The PDK used here is IHP SG13G2 with a modified .lib file: the timing, capacitance and power values were changed, while the .lef, .gds and wire RC files are unchanged. All results below are for the modified .lib, and differ from what the original PDK gives.

## config.mk

```make
export PLATFORM = ihp-sg13g2
export DESIGN_NAME = store_drain_ctrl
export DESIGN_NICKNAME = d
export VERILOG_FILES = /design/src/rtl/store_drain_ctrl.sv
export SDC_FILE = /design/constraint.sdc
export NUM_CORES = 1
export LEC_CHECK = 0
export BUFFER_PORTS_ARGS = -buffer_cell sg13g2_buf_2
export CORE_MARGIN = 30
export CORE_UTILIZATION = 51
export CTS_CLUSTER_DIAMETER = 60
export DETAILED_ROUTE_END_ITERATION = 12
export LIB_FILES = /design/modified/sg13g2_stdcell_typ_1p20V_25C.lib
export MAX_ROUTING_LAYER = Metal4
export PLACE_DENSITY = 0.81
export SKIP_CTS_REPAIR_TIMING = 1
export SLEW_MARGIN = 0
export SYNTH_ARGS = -nofsm -noshare
export SYNTH_HDL_FRONTEND = slang
export SYNTH_SLANG_ARGS = --single-unit
```

## constraint.sdc

```tcl
create_clock -name clk -period 1.4 [get_ports clk]
set_input_delay 0.28 -clock clk [delete_from_list [all_inputs] [get_ports clk]]
set_output_delay 0.28 -clock clk [all_outputs]
set_load 0.01 [all_outputs]
```

## src/rtl/store_drain_ctrl.sv

```systemverilog
// Retires committed stores from the circular store queue into the D-cache write port,
// one store at a time, yielding the port to loads at request entry.
module store_drain_ctrl #(
    parameter int unsigned SQ_INDEX     = 4,
    parameter int unsigned COMMIT_WIDTH = 4,
    parameter int unsigned CNT_W        = 3,
    parameter int unsigned ADDR_WIDTH   = 32,
    parameter int unsigned DATA_WIDTH   = 32
) (
    input  logic                  clk,
    input  logic                  rst_n,
    input  logic                  commit_valid,
    input  logic [CNT_W-1:0]      commit_store_count,
    input  logic [ADDR_WIDTH-1:0] sq_addr,
    input  logic [DATA_WIDTH-1:0] sq_data,
    input  logic                  load_req,
    input  logic                  mem_req_ready,
    input  logic                  mem_ack,
    output logic [SQ_INDEX-1:0]   drain_ptr,
    output logic                  mem_req_valid,
    output logic [ADDR_WIDTH-1:0] mem_req_addr,
    output logic [DATA_WIDTH-1:0] mem_req_data,
    output logic                  sq_release,
    output logic [SQ_INDEX-1:0]   release_idx,
    output logic [SQ_INDEX:0]     pending,
    output logic                  drain_empty,
    output logic                  overflow_err
);

    // Wide enough for a full queue plus the largest commit burst without wrapping.
    localparam int unsigned SumW = SQ_INDEX + CNT_W + 1;
    localparam logic [SumW-1:0] Cap = SumW'(2 ** SQ_INDEX);

    if ((2 ** CNT_W) <= COMMIT_WIDTH) begin : g_bad_cnt_w
        $error("CNT_W too narrow for COMMIT_WIDTH");
    end

    typedef enum logic [1:0] {StIdle, StReq, StWait} state_e;

    state_e                state_q, state_d;
    logic [SQ_INDEX:0]     pending_q, pending_d;
    logic                  overflow_q, overflow_d;
    logic [SQ_INDEX-1:0]   drain_ptr_q;
    logic [SQ_INDEX-1:0]   release_idx_q;
    logic                  release_q;
    logic                  req_valid_q;
    logic [ADDR_WIDTH-1:0] req_addr_q;
    logic [DATA_WIDTH-1:0] req_data_q;
    logic                  latch_req;
    logic                  ack_taken;
    logic [SumW-1:0]       commit_add;
    logic [SumW-1:0]       sum;

    always_comb begin
        state_d   = state_q;
        latch_req = 1'b0;
        unique case (state_q)
            StIdle: begin
                // Load priority is only consulted here; an issued request is never withdrawn.
                if (pending_q != '0 && !load_req) begin
                    state_d   = StReq;
                    latch_req = 1'b1;
                end
            end
            StReq: begin
                if (mem_req_ready) state_d = StWait;
            end
            StWait: begin
                if (mem_ack) state_d = StIdle;
            end
            default: state_d = StIdle;
        endcase
    end

    assign ack_taken  = (state_q == StWait) && mem_ack;
    assign commit_add = commit_valid ? SumW'(commit_store_count) : '0;
    assign sum        = SumW'(pending_q) + commit_add - SumW'(ack_taken);

    always_comb begin
        pending_d  = sum[SQ_INDEX:0];
        overflow_d = overflow_q;
        if (sum > Cap) begin
            pending_d  = Cap[SQ_INDEX:0];
            overflow_d = 1'b1;
        end
    end

    always_ff @(posedge clk) begin
        if (!rst_n) begin
            state_q       <= StIdle;
            pending_q     <= '0;
            overflow_q    <= 1'b0;
            drain_ptr_q   <= '0;
            release_idx_q <= '0;
            release_q     <= 1'b0;
            req_valid_q   <= 1'b0;
            req_addr_q    <= '0;
            req_data_q    <= '0;
        end else begin
            state_q     <= state_d;
            pending_q   <= pending_d;
            overflow_q  <= overflow_d;
            req_valid_q <= (state_d == StReq);
            release_q   <= ack_taken;
            if (latch_req) begin
                req_addr_q <= sq_addr;
                req_data_q <= sq_data;
            end
            if (ack_taken) begin
                release_idx_q <= drain_ptr_q;
                drain_ptr_q   <= drain_ptr_q + 1'b1;
            end
        end
    end

    assign drain_ptr     = drain_ptr_q;
    assign mem_req_valid = req_valid_q;
    assign mem_req_addr  = req_addr_q;
    assign mem_req_data  = req_data_q;
    assign sq_release    = release_q;
    assign release_idx   = release_idx_q;
    assign pending       = pending_q;
    assign overflow_err  = overflow_q;
    assign drain_empty   = (pending_q == '0) && (state_q == StIdle);

endmodule

```

## ihp-sg13g2_excerpts/config.mk

```make
# From ihp-sg13g2/config.mk (excerpt)
# The design's config.mk overrides what is set with ?=.
export DONT_USE_CELLS += \
sg13g2_lgcp_1 \
sg13g2_sighold \
sg13g2_slgcp_1 \
sg13g2_dfrbp_2
export IO_PLACER_V ?= Metal2
export IO_PLACER_H ?= Metal3
export CORE_MARGIN ?= 17.5
export PLACE_DENSITY ?= 0.65
export MIN_ROUTING_LAYER    ?= Metal2
export MAX_ROUTING_LAYER    ?= Metal5
```

## ihp-sg13g2_excerpts/tech.lef

```lef
# From ihp-sg13g2/lef/sg13g2_tech.lef (excerpt)
LAYER Metal2
  TYPE ROUTING ;
  DIRECTION VERTICAL ;
  PITCH 0.48 ;
  WIDTH 0.20 ;
END Metal2
LAYER Metal3
  TYPE ROUTING ;
  DIRECTION HORIZONTAL ;
  PITCH 0.42 ;
  WIDTH 0.20 ;
END Metal3
LAYER Metal4
  TYPE ROUTING ;
  DIRECTION VERTICAL ;
  PITCH 0.48 ;
  WIDTH 0.20 ;
END Metal4
LAYER Metal5
  TYPE ROUTING ;
  DIRECTION HORIZONTAL ;
  PITCH 0.42 ;
  WIDTH 0.20 ;
END Metal5
# From ihp-sg13g2/lef/sg13g2_stdcell.lef (excerpt)
SITE CoreSite
  CLASS CORE ;
  SIZE 0.48 BY 3.78 ;
END CoreSite
```

## ihp-sg13g2_excerpts/setRC.tcl

```tcl
# From ihp-sg13g2/setRC.tcl (excerpt)
# kohm/um and pF/um, for estimates until the routed wires are extracted.
set_layer_rc -layer Metal2 -resistance 2.53519E-03 -capacitance 1.69121E-04
set_layer_rc -layer Metal3 -resistance 1.54329E-03 -capacitance 1.82832E-04
set_layer_rc -layer Metal4 -resistance 6.31424E-04 -capacitance 1.66454E-04
set_layer_rc -layer Metal5 -resistance 6.84051E-04 -capacitance 8.57431E-05
set_wire_rc -signal -resistance 2.07259E-03 -capacitance 1.73072E-04
set_wire_rc -clock -resistance 2.48603E-03 -capacitance 1.44812E-04
```

## ihp-sg13g2_excerpts/modified/cells.lib

```liberty
/* modified .lib (not the original values) */
/* An excerpt, not the whole library; the values are the modified ones that the flow read. Cells:
   for some kinds of gate, the type with the most total area after synthesis of run 1. Some cells of
   the worst setup path after layout of run 1 are included. Some of that path's arcs have their
   delay table, with only the index points near the path's slews and loads. Where several tables fit
   an arc's edges, the slowest sets its delay; tables that set no delay on this path are left out.
   The other tables are samples, cut to their first index points. Everything else is left out. */
/* /design/modified/sg13g2_stdcell_typ_1p20V_25C.lib (modified) */
library (sg13g2_stdcell_typ_1p20V_25C) {
  delay_model : table_lookup;
  capacitive_load_unit (1,pf);
  leakage_power_unit : "1pW";
  time_unit : "1ns";
  voltage_unit : "1V";
  nom_voltage : 1.2;
  power_lut_template (POWER_7x7ds1) {
    variable_1 : input_transition_time;
    variable_2 : total_output_net_capacitance;
  }
  lu_table_template (TIMING_DELAY_7x7ds1) {
    variable_1 : input_net_transition;
    variable_2 : total_output_net_capacitance;
  }
  power_lut_template (passive_POWER_7x1ds1) {
    variable_1 : input_transition_time;
  }
  cell (sg13g2_a21oi_1) {
    area : 9.072;
    cell_leakage_power : 98.4502;
    pin (Y) {
      direction : "output";
      function : "!((A1*A2)+B1)";
      timing () {
        related_pin : "A1";
        timing_sense : negative_unate;
        timing_type : combinational;
        cell_rise (TIMING_DELAY_7x7ds1) {
          index_1 ("0.0186, 0.0966");
          index_2 ("0.001, 0.0234");
          values ( \
            "0.041281, 0.157259", \
            "0.0639301, 0.185823" \
          );
        }
      }
    }
    pin (A1) {
      direction : "input";
      capacitance : 0.00210974;
    }
    pin (A2) {
      direction : "input";
      capacitance : 0.00213464;
    }
    pin (B1) {
      direction : "input";
      capacitance : 0.0020148;
    }
  }
  cell (sg13g2_and2_1) {
    area : 9.072;
    cell_leakage_power : 85.3182;
    pin (X) {
      direction : "output";
      function : "(A*B)";
      timing () {
        related_pin : "B";
        timing_sense : positive_unate;
        timing_type : combinational;
        cell_fall (TIMING_DELAY_7x7ds1) {
          index_1 ("0.0186, 0.0966");
          index_2 ("0.001, 0.0234, 0.039");
          values ( \
            "0.0718904, 0.138019, 0.179031", \
            "0.113918, 0.18137, 0.22255" \
          );
        }
      }
      internal_power () {
        related_pin : "B";
        rise_power (POWER_7x7ds1) {
          index_1 ("0.0186, 0.0966");
          index_2 ("0.001, 0.0234");
          values ( \
            "0.00985339, 0.0103609", \
            "0.00954252, 0.00999682" \
          );
        }
      }
    }
    pin (A) {
      direction : "input";
      capacitance : 0.00203405;
    }
    pin (B) {
      direction : "input";
      capacitance : 0.0020289;
    }
  }
  cell (sg13g2_buf_16) {
    area : 45.36;
    cell_leakage_power : 1302.27;
    pin (X) {
      direction : "output";
      function : "A";
      timing () {
        related_pin : "A";
        timing_sense : positive_unate;
        timing_type : combinational;
        cell_rise (TIMING_DELAY_7x7ds1) {
          index_1 ("0.0186, 0.0966");
          index_2 ("0.001, 0.3744");
          values ( \
            "0.0811559, 0.188416", \
            "0.135735, 0.244725" \
          );
        }
      }
    }
    pin (A) {
      direction : "input";
      capacitance : 0.0138104;
    }
  }
  cell (sg13g2_dfrbpq_1) {
    area : 48.9888;
    cell_leakage_power : 382.887;
    pin (Q) {
      direction : "output";
      function : "IQ";
    }
    pin (CLK) {
      direction : "input";
      capacitance : 0.00282507;
      internal_power () {
        rise_power (passive_POWER_7x1ds1) {
          index_1 ("0.0186, 0.0966");
          values ( \
            "0.0157969, 0.0152445" \
          );
        }
      }
    }
    pin (D) {
      direction : "input";
      capacitance : 0.00144801;
    }
    pin (RESET_B) {
      direction : "input";
      capacitance : 0.00518839;
    }
    ff (IQ,IQN) {
      clear : "RESET_B'";
      clocked_on : "CLK";
      next_state : "D";
    }
  }
  cell (sg13g2_dfrbpq_2) {
    area : 50.8032;
    pin (Q) {
      direction : "output";
      function : "IQ";
      timing () {
        related_pin : "CLK";
        timing_sense : non_unate;
        timing_type : rising_edge;
        cell_fall (TIMING_DELAY_7x7ds1) {
          index_1 ("0.0186, 0.0966, 0.174");
          index_2 ("0.001, 0.0468");
          values ( \
            "0.150116, 0.206252", \
            "0.183936, 0.240007", \
            "0.206719, 0.262786" \
          );
        }
      }
    }
    pin (CLK) {
      direction : "input";
      capacitance : 0.00283464;
    }
    pin (D) {
      direction : "input";
      capacitance : 0.00145175;
    }
    pin (RESET_B) {
      direction : "input";
      capacitance : 0.00523333;
    }
    ff (IQ,IQN) {
      clear : "RESET_B'";
      clocked_on : "CLK";
      next_state : "D";
    }
  }
  cell (sg13g2_inv_1) {
    area : 5.4432;
    cell_leakage_power : 40.9521;
    pin (Y) {
      direction : "output";
      function : "!(A)";
    }
    pin (A) {
      direction : "input";
      capacitance : 0.00212191;
    }
  }
  cell (sg13g2_inv_8) {
    area : 18.144;
    pin (Y) {
      direction : "output";
      function : "!(A)";
      timing () {
        related_pin : "A";
        timing_sense : negative_unate;
        timing_type : combinational;
        cell_rise (TIMING_DELAY_7x7ds1) {
          index_1 ("0.0186, 0.0966, 0.174");
          index_2 ("0.001, 0.1872");
          values ( \
            "0.0194347, 0.100707", \
            "0.035759, 0.151148", \
            "0.0435579, 0.191189" \
          );
        }
      }
    }
    pin (A) {
      direction : "input";
      capacitance : 0.0166135;
    }
  }
  cell (sg13g2_mux2_1) {
    area : 18.144;
    cell_leakage_power : 302.997;
    pin (X) {
      direction : "output";
      function : "(!S*A0)+(S*A1)";
      timing () {
        related_pin : "S";
        timing_sense : negative_unate;
        timing_type : combinational;
        when : "(A0 * !A1)";
        cell_fall (TIMING_DELAY_7x7ds1) {
          index_1 ("0.0186, 0.0966, 0.174");
          index_2 ("0.001, 0.0234");
          values ( \
            "0.181575, 0.268136", \
            "0.22531, 0.311776", \
            "0.253178, 0.33949" \
          );
        }
      }
      internal_power () {
        related_pin : "S";
        rise_power (POWER_7x7ds1) {
          index_1 ("0.0186, 0.0966, 0.174");
          index_2 ("0.001, 0.0234, 0.039");
          values ( \
            "0.00889523, 0.00926822, 0.00929517", \
            "0.00880572, 0.0091598, 0.00921703", \
            "0.00877515, 0.00905984, 0.0091202" \
          );
        }
      }
    }
    pin (A0) {
      direction : "input";
      capacitance : 0.00250249;
    }
    pin (A1) {
      direction : "input";
      capacitance : 0.00259615;
    }
    pin (S) {
      direction : "input";
      capacitance : 0.00454528;
    }
  }
  cell (sg13g2_nand2_1) {
    area : 7.2576;
    cell_leakage_power : 99.9321;
    pin (Y) {
      direction : "output";
      function : "!(A*B)";
    }
    pin (A) {
      direction : "input";
      capacitance : 0.00227988;
    }
    pin (B) {
      direction : "input";
      capacitance : 0.00235271;
    }
  }
  cell (sg13g2_nand3_1) {
    area : 9.072;
    pin (Y) {
      direction : "output";
      function : "!(A*B*C)";
      timing () {
        related_pin : "B";
        timing_sense : negative_unate;
        timing_type : combinational;
        cell_fall (TIMING_DELAY_7x7ds1) {
          index_1 ("0.0186, 0.0966");
          index_2 ("0.001, 0.0234");
          values ( \
            "0.0426518, 0.150914", \
            "0.0634407, 0.178452" \
          );
        }
      }
    }
    pin (A) {
      direction : "input";
      capacitance : 0.00227502;
    }
    pin (B) {
      direction : "input";
      capacitance : 0.0023775;
    }
    pin (C) {
      direction : "input";
      capacitance : 0.00235354;
    }
  }
  cell (sg13g2_nor2_1) {
    area : 7.2576;
    cell_leakage_power : 101.996;
    pin (Y) {
      direction : "output";
      function : "!(A+B)";
      timing () {
        related_pin : "A";
        timing_sense : negative_unate;
        timing_type : combinational;
        cell_rise (TIMING_DELAY_7x7ds1) {
          index_1 ("0.0186, 0.0966");
          index_2 ("0.001, 0.0234");
          values ( \
            "0.0360752, 0.148709", \
            "0.0564251, 0.175474" \
          );
        }
      }
    }
    pin (A) {
      direction : "input";
      capacitance : 0.00240214;
    }
    pin (B) {
      direction : "input";
      capacitance : 0.00230606;
    }
  }
  cell (sg13g2_o21ai_1) {
    area : 9.072;
    cell_leakage_power : 105.111;
    pin (Y) {
      direction : "output";
      function : "!((A1+A2)*B1)";
      timing () {
        related_pin : "A1";
        timing_sense : negative_unate;
        timing_type : combinational;
        cell_rise (TIMING_DELAY_7x7ds1) {
          index_1 ("0.0186, 0.0966");
          index_2 ("0.0234, 0.039");
          values ( \
            "0.187847, 0.278027", \
            "0.215067, 0.305484" \
          );
        }
      }
    }
    pin (A1) {
      direction : "input";
      capacitance : 0.0023938;
    }
    pin (A2) {
      direction : "input";
      capacitance : 0.00237183;
    }
    pin (B1) {
      direction : "input";
      capacitance : 0.00227884;
    }
  }
  cell (sg13g2_or2_1) {
    area : 9.072;
    cell_leakage_power : 130.98;
    pin (X) {
      direction : "output";
      function : "(A+B)";
      timing () {
        related_pin : "A";
        timing_sense : positive_unate;
        timing_type : combinational;
        cell_rise (TIMING_DELAY_7x7ds1) {
          index_1 ("0.0186, 0.0966, 0.174");
          index_2 ("0.001, 0.0234");
          values ( \
            "0.0535484, 0.116224", \
            "0.0888539, 0.152027", \
            "0.111622, 0.175621" \
          );
        }
      }
    }
    pin (A) {
      direction : "input";
      capacitance : 0.00251812;
    }
    pin (B) {
      direction : "input";
      capacitance : 0.00234306;
    }
  }
  cell (sg13g2_tiehi) {
    area : 7.2576;
    cell_leakage_power : 75.4859;
    pin (L_HI) {
      direction : "output";
      function : "1";
    }
  }
  cell (sg13g2_xnor2_1) {
    area : 14.5152;
    cell_leakage_power : 132.442;
    pin (Y) {
      direction : "output";
      function : "!(A^B)";
      timing () {
        related_pin : "A";
        timing_sense : non_unate;
        timing_type : combinational;
        cell_rise (TIMING_DELAY_7x7ds1) {
          index_1 ("0.0186, 0.0966, 0.174");
          index_2 ("0.001, 0.0234, 0.039");
          values ( \
            "0.0495005, 0.169638, 0.251476", \
            "0.0745634, 0.198911, 0.28108", \
            "0.090133, 0.224194, 0.307073" \
          );
        }
      }
    }
    pin (A) {
      direction : "input";
      capacitance : 0.00500339;
    }
    pin (B) {
      direction : "input";
      capacitance : 0.0045286;
    }
  }
}
```

The following results are with the modified .lib, not the original.
== Yosys cells after proc, flatten, opt, wreduce, memory -nomap -nowiden ==
Index checks and enable logic that the tools add are counted.
Word-level totals
  output and inout bits: 81
  register bits: 82
  logic and storage cells: 34
  input port bits: 73
Operators by class
  multiplexer cells: 8
  add/subtract/negate cells: 3
  magnitude comparators: 1
  bitwise operators: 1
  reductions and logical operators: 8
  equal/unequal tests: 3
Operators with widths (number)
  $gt A8 B5 Y1 const B: 1
  $sub A6 B1 Y7: 1
  $add A5 B3 Y6: 1
  $mux W2: 3
  $pmux W2 S3: 1
  $logic_not A5 Y1: 1
  $mux W5: 1
  $reduce_bool A5 Y1: 1
  $add A4 B1 Y4 const B: 1
  $eq A2 B1 Y1 const B: 2
  $logic_and A1 B1 Y1: 3
  $mux W3: 1
  $eq A2 B2 Y1 const B: 1
  $logic_not A2 Y1: 1
  $mux W1: 2
  $reduce_or A2 Y1: 1
  $logic_not A1 Y1: 1
  $not A1 Y1: 1

== Longest topological paths before layout ==
Gate-level depths: netlist of run 1.
  depth after elaboration: 5
  depth in mapped cells: 9

== Worst setup path before layout of run 1 ==
OpenSTA, ideal clock, no wires.
  path kind: flip-flop to flip-flop
  start: reg pending_q[0], in the netlist pending[0]
  end: reg req_data_q[10], in the netlist mem_req_data[10]
  data required time: 1.293 ns
  arrival: 1.170 ns
  path buffers: 4
  path slack: 0.123 ns
  cell stages (with the launch flop): 10
  setup time: 0.107 ns
  cells stage by stage: dfrbpq_1 -> buf_16 -> inv_8 -> nand3_1 -> o21ai_1 -> buf_8 -> buf_16 -> buf_16 -> mux2_1 -> and2_1
Between the ends
  longest elaborated chain between the ends: 4
RTL lines
  start, declared: line 41  | logic [SQ_INDEX:0] pending_q, pending_d;
  start signal, assigned: line 101  | pending_q <= pending_d;
  $reduce_bool A5 Y1: line 60  | if (pending_q != '0 && !load_req) begin
  $logic_and A1 B1 Y1: line 60
  $mux W1: line 60
  $mux W1: line 57  | unique case (state_q)
  end signal, assigned: line 107  | req_data_q <= sq_data;
  end, declared: line 48  | logic [DATA_WIDTH-1:0] req_data_q;
No other way between the ends.
A chain may end at the register's enable or synchronous reset.

== Final worst setup path of run 1 ==
  start: reg pending_q[0], in the netlist pending[0]
  end: reg req_addr_q[30], in the netlist mem_req_addr[30]
Between the ends
  longest elaborated chain between the ends: 4
RTL lines
  $reduce_bool A5 Y1: line 60
  $logic_and A1 B1 Y1: line 60
  $mux W1: line 60
  $mux W1: line 57
  end signal, assigned: line 106  | req_addr_q <= sq_addr;
  end, declared: line 47  | logic [ADDR_WIDTH-1:0] req_addr_q;
No other way between the ends.

== Use of the excerpt's cells after synthesis of run 1 ==
Cells by type
  dfrbpq_1: number 81, total area 3968.1 um^2
  mux2_1: number 66, total area 1197.5 um^2
  and2_1: number 75, total area 680.4 um^2
  buf_16: number 7, total area 317.5 um^2
  nor2_1: number 17, total area 123.4 um^2
  o21ai_1: number 13, total area 117.9 um^2
  xnor2_1: number 8, total area 116.1 um^2
  nand2_1: number 15, total area 108.9 um^2
  a21oi_1: number 9, total area 81.6 um^2
  nand3_1: number 5, total area 45.4 um^2
  inv_1: number 7, total area 38.1 um^2
  or2_1: number 4, total area 36.3 um^2
  inv_8: number 1, total area 18.1 um^2
  tiehi: number 1, total area 7.3 um^2
  other types (15): number 49, total area 545.9 um^2
  all cells: number 358, total area 7402.6 um^2

== Worst setup path after layout of run 1, arc by arc ==
Extracted parasitics: loads include the wires, and delays are computed at the effective capacitance, not at the whole load.
Launch
  path kind: flip-flop to flip-flop
  clock arrival at the launching flip-flop: 0.4666 ns
Arcs
  dfrbpq_2: timing arc CLK to Q, edge in and out rise to fall, wire delay to the input 0.0000 ns, input transition 0.0562 ns, load 0.0253 pF, cell delay 0.1961 ns, arrival at the output 0.6627 ns
  inv_8: timing arc A to Y, edge in and out fall to rise, wire delay to the input 0.0002 ns, input transition 0.0461 ns, load 0.0092 pF, cell delay 0.0293 ns, arrival at the output 0.6922 ns
  nand3_1: timing arc B to Y, edge in and out rise to fall, wire delay to the input 0.0001 ns, input transition 0.0208 ns, load 0.0114 pF, cell delay 0.0934 ns, arrival at the output 0.7858 ns
  o21ai_1: timing arc A1 to Y, edge in and out fall to rise, wire delay to the input 0.0001 ns, input transition 0.0917 ns, load 0.0291 pF, cell delay 0.2462 ns, arrival at the output 1.0320 ns
  buf_8: timing arc A to X, edge in and out rise to rise, wire delay to the input 0.0005 ns, input transition 0.2607 ns, load 0.0918 pF, cell delay 0.2542 ns, arrival at the output 1.2867 ns
  buf_16: timing arc A to X, edge in and out rise to rise, wire delay to the input 0.0029 ns, input transition 0.0935 ns, load 0.0271 pF, cell delay 0.1412 ns, arrival at the output 1.4307 ns
  mux2_1: timing arc S to X, edge in and out rise to fall, wire delay to the input 0.0003 ns, input transition 0.0349 ns, load 0.0071 pF, cell delay 0.2144 ns, arrival at the output 1.6454 ns
  and2_1: timing arc B to X, edge in and out fall to fall, wire delay to the input 0.0001 ns, input transition 0.0598 ns, load 0.0024 pF, cell delay 0.0982 ns, arrival at the output 1.7437 ns
End of the path
  arrival: 1.7437 ns
  data required time: 1.7681 ns
  path slack: 0.0245 ns

The following results are with the modified .lib, not the original.
==> flow_summary.yaml, run 1 <==
synthesis:
  syn_inst: 358
  ys_seq_area_share_pct: 53.6
  yosys.area.top_type: "dfrbpq_1"
  synth-seq-cells: 81
  syn-cell-area_um2: 7400
  yosys_warnings: 1
  ys.flop_type: "dfrbpq_1"
  yosysMostFrequentCell: "dfrbpq_1"
  synth_top_cells_by_area: "dfrbpq_1 54%, mux2_1 16%, and2_1 9.2%"
  netlist.area_leader.share_pct: 53.6
  synth_cell_types: 29
  syn_area_per_cell_um2: 20.7
  synth_commonest_cells: "81 x dfrbpq_1, 75 x and2_1, 66 x mux2_1"
sta:
  fin_ws_ps: 24.5
  fin_crit_sh_pct: 98.3
  max_slew.worst_pin.slew_ps: 261
  setup_viol: 0
  finalClockSkew_ps: 5.09
  holdWs_ps: 112
  fin_crit_ps: 1380
  slew-limit-headroom_pct: 89.6
  rsz0062_at_grt: "yes"
  drv_fanout: 1
  fmax_mhz: 727
  slew_viol_final: 0
  hold_viol_final: 0
critical_path:
  crit_required_ps: 1770
  startpoint: "pending[0]$_SDFF_PP0_"
  crit_family: "buffers and inverters"
  critPathKind: "register to register"
  crit_buf_inv: 3
  start_kind: "register"
  worst-path-stages: 7
  cp-end-kind: "register"
  crit_fanout: 7
  worst_ep_arrival_time_ps: 1740
  critical_path.cell_chain: "inv_8, nand3_1, o21ai_1, buf_8, buf_16, mux2_1, and2_1"
  r2r_end: "mem_req_addr[30]$_SDFFE_PN0P_"
  crit_path_end: "mem_req_addr[30]$_SDFFE_PN0P_"
  crit_slowest_cell: "o21ai_1"
  max_stage_delay_ps: 250
  r2r-start: "pending[0]$_SDFF_PP0_"
  r2r_slack_ps: 20
  reg2reg_depth: 7
floorplan:
  dieWidth_um: 180
  die_y_um: 180
  n_tap_cell: 0
  start_util_pct: 52.6
  row_count: 31
  dieArea_um2: 32600
  core_area_um2: 14100
  io_pins: 154
final_layout:
  nNetsFinal: 721
  fillCellCount: 606
  fin_cells: 661
  drive_gt1_share_pct: 33.4
  area_growth_pct: 42.4
  diodes: 0
grt:
  grt_use_metal2_pct: 17.4
  metal3_usage_pct: 11.4
  use_metal4_pct: 0.0801
  gr-total-overflow: 0
  grt_pass1_vias: 3520
  antenna_found_initial: 0
  grt_busiest_layer: "Metal2"
  grt_max_degree: 17
  grt_usage_pct: 9.78
  grt_pass1_wl_um: 25700
clock_network:
  clk_latency_ps: 470
  h-tree-depth: 4
  cts.sinks: 81
  path_clk_slew_ps: 60
  cts_buffers: 17
  cts_tree: "done"
  clk_path_buf_depth: 2
  clock-root-buffer: "buf_4"
power_and_ir_drop:
  irDropWorstVdd_mv: 13.9
  p_leak_uw: 0.342
  powerDensity_nw_per_um2: 1040
routing:
  ant_nets: 0
  routedWlPerCell_um: 27.4
  drc: 0
  vias: 3364
  dr.pass1.iters: 4
  drt_iter0_drc: 180
  vias_per_cell: 5.09
  routed_wl_um: 18100
status:
  violations: "max-fanout violations"
  outcome: "finished with violations"
place:
  dpl.hpwl_um: 14600
  io_buffers: 153
  place_inst: 617
  place.gp.congestion: 0.717
  pre_cts_slack_ps: -60.5
worst_hold_path:
  hp-class: "input pin to register"
job:
  maxCapViolCount: 0
[cell usage in the layout, fill, tap and decap left out, drive strengths merged]
master / synthesis / routed
nor3: 3 / 3
dfrbpq: 81 / 81
nand2: 15 / 15
nand3b: 1 / 1
a221oi: 3 / 3
nor4: 5 / 5
mux2: 66 / 66
inv: 8 / 8
tiehi: 1 / 81
xnor2: 8 / 8
dlygate4sd3: 0 / 1
nor2b: 4 / 4
nand4: 1 / 1
nand3: 5 / 5
a21o: 1 / 1
xor2: 4 / 4
a22oi: 5 / 5
and3: 2 / 2
nand2b: 2 / 2
and4: 1 / 1
nor2: 17 / 17
o21ai: 13 / 13
buf: 24 / 246
a21oi: 9 / 9
or2: 4 / 4
and2: 75 / 75
[routing by layer]
metal   wire [um]  vias to the layer above
Metal1          -                     1782
Metal2       9820                     1503
Metal3       7890                       79
Metal4        417                        0
Metal5          0                        -
[through the flow]
stage / utilization (%) / cell area, um^2 / total power [uW] / setup TNS (ps)
floorplan: - / 7980 / 7330 / 0
global route: 75.0 / 10500 / 11300 / -1350
detailed placement: 65.9 / 9260 / 7780 / -837
finish: 75.0 / 10500 / 10900 / 0
CTS: 70.2 / 9870 / 10000 / -1290
global placement: 65.9 / 9260 / 7720 / -6.04
[worst min path at each step]
stage                           startpoint  cells past startpoint                            to
2_1_floorplan  release_idx[1]$_SDFFE_PN0P_                      2   release_idx[1]$_SDFFE_PN0P_
3_3_place_gp   release_idx[2]$_SDFFE_PN0P_                      2   release_idx[2]$_SDFFE_PN0P_
3_5_place_dp   release_idx[1]$_SDFFE_PN0P_                      2   release_idx[1]$_SDFFE_PN0P_
4_1_cts                      mem_req_ready                      3         state_q[1]$_SDFF_PN0_
5_1_grt                              rst_n                      2  mem_req_addr[6]$_SDFFE_PN0P_
6_report                             rst_n                      2  mem_req_addr[6]$_SDFFE_PN0P_
[layout make-up]
cell class,count,area (um^2),area share (%)
Sequential cell,81,3970,37.7
Timing Repair Buffer,215,2420,23.0
Multi-Input combinational cell,244,2890,27.4
Clock buffer,32,610,5.78
Tie cell,81,588,5.58
Inverter,8,58.1,0.551
[worst register-to-register path, delay by kind of cell (launching register included)]
kind / cells / stage delay [ps]
multiplexers: 1 / 210
flip-flops: 1 / 200
AND/OR/NAND/NOR: 2 / 190
AO/OA/AOI/OAI: 1 / 250
buffers and inverters: 3 / 420
[power breakdown]
| group | switching [uW] | internal [uW] | total [uW] |
|---|---|---|---|
| registers | 152 | 5300 | 5450 |
| clock network | 616 | 1650 | 2270 |
| logic | 1000 | 2200 | 3200 |
[cells by family (layout without fill, tap and decap cells)]
family | after synthesis | after routing | share of synthesized area [%]
other | 1 | 81 | 0.0980
AO/OA/AOI/OAI | 31 | 31 | 4.19
AND/OR/NAND/NOR | 135 | 135 | 16.1
XOR/XNOR | 12 | 12 | 2.35
buffers and inverters | 32 | 255 | 7.45
multiplexers | 66 | 66 | 16.2
flip-flops | 81 | 81 | 53.6
[registers in the layout (all words and copies together), names as in the netlist]
signal        count
mem_req_addr     32
sq_release        1
drain_ptr         4
mem_req_data     32
state_q           2
overflow_err      1
release_idx       4
pending           5
(Power assumes the default switching activity.)
==> run 2: changes to the inputs <==
--- a/config.mk
+++ b/config.mk
@@ -6,13 +6,13 @@
 export NUM_CORES = 1
 export LEC_CHECK = 0
 export BUFFER_PORTS_ARGS = -buffer_cell sg13g2_buf_2
-export CORE_MARGIN = 30
-export CORE_UTILIZATION = 51
+export CORE_MARGIN = 24
+export CORE_UTILIZATION = 46
 export CTS_CLUSTER_DIAMETER = 60
 export DETAILED_ROUTE_END_ITERATION = 12
 export LIB_FILES = /design/modified/sg13g2_stdcell_typ_1p20V_25C.lib
 export MAX_ROUTING_LAYER = Metal4
-export PLACE_DENSITY = 0.81
+export PLACE_DENSITY = 0.77
 export SKIP_CTS_REPAIR_TIMING = 1
 export SLEW_MARGIN = 0
 export SYNTH_ARGS = -nofsm -noshare
==> constraint.sdc (replaced) <==
create_clock -name clk -period 1.21 [get_ports clk]
set_input_delay 0.242 -clock clk [delete_from_list [all_inputs] [get_ports clk]]
set_output_delay 0.242 -clock clk [all_outputs]
set_load 0.01 [all_outputs]
The following results are with the modified .lib, not the original.
==> flow_summary.yaml, run 2 (synthesized netlist as in run 1, its figures left out) <==
clock_network:
  clk_latency_ps: 460
  path_clk_slew_ps: 60
  cts.sinks: 81
  cts_tree: "done"
  h-tree-depth: 4
  clk_path_buf_depth: 2
  clock-root-buffer: "buf_4"
  cts_buffers: 17
grt:
  grt_pass1_vias: 3565
  gr-total-overflow: 0
  antenna_found_initial: 0
  grt_pass1_wl_um: 25200
  grt_max_degree: 17
  grt_usage_pct: 10.2
power_and_ir_drop:
  powerDensity_nw_per_um2: 1170
  irDropWorstVdd_mv: 27.1
  p_leak_uw: 0.441
sta:
  fmax_mhz: 700
  max_slew.worst_pin.slew_ps: 231
  drv_fanout: 1
  hold_viol_final: 0
  setup_viol: 71
  fin_crit_sh_pct: 118
  finalClockSkew_ps: 4.35
  fin_crit_ps: 1430
  fin_ws_ps: -218
  slew-limit-headroom_pct: 90.8
  holdWs_ps: 101
  slew_viol_final: 0
  rsz0062_at_grt: "yes"
critical_path:
  crit_slowest_cell: "mux2_1"
  crit_required_ps: 1580
  cpMostUsedCell: "buf_1"
  cp-end-kind: "register"
  critical_path.cell_chain: "nor2_2, nand3_1, o21ai_1, buf_1, buf_8, buf_1, buf_1, mux2_1, and2_1"
  max_stage_delay_ps: 210
  worst_ep_arrival_time_ps: 1790
  start_kind: "register"
  crit_fanout: 7
  critPathKind: "register to register"
routing:
  drt_iter0_drc: 180
  vias_per_cell: 4.86
  ant_nets: 0
  drc: 0
  routedWlPerCell_um: 25.3
  vias: 3278
  routed_wl_um: 17000
  dr.pass1.iters: 6
place:
  dpl.hpwl_um: 14000
  place.gp.congestion: 0.714
  place_area_um2: 9390
  io_buffers: 153
  pre_cts_slack_ps: -198
floorplan:
  row_count: 32
  dieWidth_um: 175
  dieArea_um2: 30600
  io_pins: 154
  start_util_pct: 48.3
  core_area_um2: 15300
  n_tap_cell: 0
  die_y_um: 175
final_layout:
  area_growth_pct: 41.6
  postLayoutCellArea_um2: 10500
  diodes: 0
  nNetsFinal: 734
  post-route-util_pct: 68.4
  drive_gt1_share_pct: 33.4
  final_cell_mix: "164 x buf_2, 81 x tiehi, 76 x dfrbpq_1"
  layout.cells.most_common: "buf_2"
worst_hold_path:
  hp-class: "input pin to register"
status:
  outcome: "finished with violations"
  violations: "max-fanout violations, negative setup slack"
job:
  maxCapViolCount: 0
## run 2: changes by cell type in the layout (fill, tap and decap cells not counted), moves of 2 or more
cell | before | now
buf_1 | 32 | 45
dfrbpq_2 | 3 | 5
buf_4 | 16 | 19
dfrbpq_1 | 78 | 76
buf_16 | 10 | 5
buf_2 | 161 | 164
## run 2: worst max-delay path: cells and delay by family, from the launching register on
family                 cells  cell delay, ps
buffers and inverters      4             590
multiplexers               1             210
AO/OA/AOI/OAI              1             110
AND/OR/NAND/NOR            3             240
flip-flops                 1             170
## run 2: worst paths after layout
kind / startpoint / end / slack, ps / cells past startpoint
setup / recovery: pending[3]$_SDFF_PP0_ / mem_req_addr[2]$_SDFFE_PN0P_ / -220 / 9
hold / removal: rst_n / pending[4]$_SDFF_PN0_ / 100 / 2
setup reg to reg: pending[3]$_SDFF_PP0_ / mem_req_addr[2]$_SDFFE_PN0P_ / -220 / 9
hold reg to reg: release_idx[3]$_SDFFE_PN0P_ / release_idx[3]$_SDFFE_PN0P_ / 260 / 2
## run 2: metrics by stage
stage | std cells | setup TNS (ps) | power (uW)
after floorplan | 438 | -2150 | 8480
after global placement | 634 | -8670 | 8960
after detailed placement | 634 | -10430 | 9030
after CTS | 666 | -12660 | 11600
after global routing | 674 | -11340 | 12700
final | 674 | -4770 | 12200
## run 2: power by group
part	internal (uW)	total (uW)	switching (uW)
clock	1910	2610	699
combinational	2210	3300	1090
sequential	6140	6300	169
total	10300	12200	1960
## run 2: area by class of cell
| type | count | area, um^2 |
|---|---|---|
| Fill cell | 732 | 4850 |
| Sequential cell | 81 | 3980 |
| Multi-Input combinational cell | 244 | 2910 |
| Timing Repair Buffer | 228 | 2340 |
| Clock buffer | 32 | 610 |
| Tie cell | 81 | 588 |
| Inverter | 8 | 61.7 |
## run 2: metal layers
metal | track usage [%] | vias to the layer above | routed length [um]
Metal5 | - | - | 0
Metal4 | 0 | 0 | 329
Metal3 | 11.1 | 58 | 6980
Metal2 | 19.2 | 1410 | 9730
Metal1 | - | 1810 | -
==> run 3: changes to the inputs <==
--- a/config.mk
+++ b/config.mk
@@ -7,12 +7,12 @@
 export LEC_CHECK = 0
 export BUFFER_PORTS_ARGS = -buffer_cell sg13g2_buf_2
 export CORE_MARGIN = 24
-export CORE_UTILIZATION = 46
+export CORE_UTILIZATION = 41
 export CTS_CLUSTER_DIAMETER = 60
 export DETAILED_ROUTE_END_ITERATION = 12
 export LIB_FILES = /design/modified/sg13g2_stdcell_typ_1p20V_25C.lib
 export MAX_ROUTING_LAYER = Metal4
-export PLACE_DENSITY = 0.77
+export PLACE_DENSITY = 0.7
 export SKIP_CTS_REPAIR_TIMING = 1
 export SLEW_MARGIN = 0
 export SYNTH_ARGS = -nofsm -noshare
The following results are with the modified .lib, not the original.
==> flow_summary.yaml, run 3 (synthesized netlist as in run 1, its figures left out) <==
status:
  outcome: "finished with violations"
  violations: "max-fanout violations, negative setup slack"
final_layout:
  drive_gt1_share_pct: 32.9
  nNetsFinal: 743
  final_cell_mix: "157 x buf_2, 81 x tiehi, 77 x dfrbpq_1"
  layout.cells.most_common: "buf_2"
  area_growth_pct: 46.4
  diodes: 0
  fillCellCount: 875
  fin_cells: 683
sta:
  slew-limit-headroom_pct: 90.7
  finalClockSkew_ps: 7.28
  fmax_mhz: 714
  setup_viol: 72
  max_slew.worst_pin.slew_ps: 233
  holdWs_ps: 67.2
  hold_viol_final: 0
  drv_fanout: 1
  fin_crit_ps: 1400
  slew_viol_final: 0
  rsz0062_at_grt: "yes"
  fin_ws_ps: -190
  fin_crit_sh_pct: 116
critical_path:
  r2r_slack_ps: -80
  start_kind: "register"
  max_stage_delay_ps: 180
  worst_ep_arrival_time_ps: 1160
  cp-end-kind: "output port"
  crit_buf_inv: 3
  critical_path.cell_chain: "inv_2, nand3_1, buf_1, nor4_2, buf_2"
  r2r_end: "mem_req_addr[1]$_SDFFE_PN0P_"
  crit_slowest_cell: "dfrbpq_2"
  crit_fanout: 2
  reg2reg_depth: 8
  critPathKind: "register to output port"
  r2r-start: "pending[1]$_SDFF_PP0_"
  crit_family: "buffers and inverters"
  worst-path-stages: 5
  crit_required_ps: 970
clock_network:
  h-tree-depth: 4
  cts_tree: "done"
  clk_path_buf_depth: 2
  cts.sinks: 81
  path_clk_slew_ps: 50
  cts_buffers: 17
  clock-root-buffer: "buf_4"
  clk_latency_ps: 470
place:
  dpl.hpwl_um: 13500
  place.gp.congestion: 0.694
  place_inst: 637
  io_buffers: 153
routing:
  vias_per_cell: 4.81
  dr.pass1.iters: 4
  routedWlPerCell_um: 24.9
  dr_wl_metal3_um: 6760
  wl_metal2_um: 9980
  drt_iter0_drc: 169
  ant_nets: 0
  vias: 3288
  routed_wl_um: 17000
  drc: 0
  route.metal4.wl_um: 257
job:
  maxCapViolCount: 0
power_and_ir_drop:
  p_leak_uw: 0.568
  internal_power_uw: 10700
  p_sw_share_pct: 15.9
  pwr-share-comb_pct: 29.8
  powerDensity_nw_per_um2: 1170
  irDropWorstVdd_mv: 11.3
  pwr-share-seq_pct: 49.6
  p_switching_uw: 2020
  pwr-share-clk_pct: 20.6
floorplan:
  start_util_pct: 43.0
  row_count: 34
  core_area_um2: 17200
  io_pins: 154
  n_tap_cell: 0
  die_y_um: 182
  dieArea_um2: 33300
  dieWidth_um: 182
grt:
  grt_usage_pct: 9.24
  grt_pass1_vias: 3573
  grt_pass1_wl_um: 24700
  grt_max_degree: 17
  gr-total-overflow: 0
  antenna_found_initial: 0
worst_hold_path:
  hp-class: "input pin to register"
  hold_path_end: "pending[4]$_SDFF_PN0_"
  hold_depth: 2
  hp-start: "rst_n"
==> run 3: changes by cell type in the layout (fill, tap and decap cells not counted), moves of 2 or more <==
cell	previous run	this run
buf_1	45	57
buf_16	5	14
buf_2	164	157
buf_4	19	16
buf_8	26	24
nor3_1	3	1
nor3_2	0	2
==> run 3: power groups by stage <==
| stage | Clock [uW] | Combinational (uW) | Sequential, uW |
|---|---|---|---|
| 3_3_place_gp | 0 | 2620 | 6370 |
| 5_1_grt | 2800 | 4060 | 6330 |
| 3_5_place_dp | 0 | 2640 | 6380 |
| 6_report | 2620 | 3790 | 6300 |
| 2_1_floorplan | 0 | 2030 | 6450 |
| 4_1_cts | 2690 | 2660 | 6290 |
==> run 3: how the worst max path moves through the flow <==
stage / from / endpoint
floorplan: pending[0]$_SDFF_PP0_ / mem_req_data[10]$_SDFFE_PN0P_
global placement: pending[3]$_SDFF_PP0_ / mem_req_data[17]$_SDFFE_PN0P_
detailed placement: pending[3]$_SDFF_PP0_ / mem_req_data[0]$_SDFFE_PN0P_
CTS: pending[3]$_SDFF_PP0_ / drain_empty
global route: pending[3]$_SDFF_PP0_ / drain_empty
finish: pending[1]$_SDFF_PP0_ / drain_empty
==> run 3: worst register-to-register path: cells and delay by family, from the launching register on <==
kind	cells	stage delay (ps)
muxes	1	210
buffers and inverters	4	500
AOI/OAI and AO/OA	1	110
DFF	1	180
and+or+nand+nor	2	190
==> run 3: stage by stage <==
step | instance area [um^2] | worst slack (ps) | utilization [%] | setup TNS, ps | power (uW)
after CTS | 10000 | -256 | 58.2 | -11630 | 11600
after detailed placement | 9410 | -194 | 54.7 | -10120 | 9020
after floorplan | 7990 | -44.1 | - | -2150 | 8480
after global placement | 9410 | -185 | 54.7 | -9250 | 8990
after global routing | 10800 | -288 | 63.0 | -10820 | 13200
final | 10800 | -190 | 63.0 | -4250 | 12700
==> run 3: layer usage <==
layer | vias up | global-route usage [%] | part of all wire (%)
Metal5 | - | - | 0
Metal4 | 0 | 0 | 1.5
Metal3 | 57 | 9.68 | 40
Metal2 | 1404 | 17.9 | 59
Metal1 | 1827 | - | -
==> run 3: layout make-up <==
cell class	count	area (um^2)	share of cell area, %
flip-flops and latches	81	3980	36.7
multi-input cells	244	2930	27.0
repair buffers	237	2680	24.7
clock buffers	32	610	5.63
tie cells	81	588	5.42
inverters	8	58.1	0.536
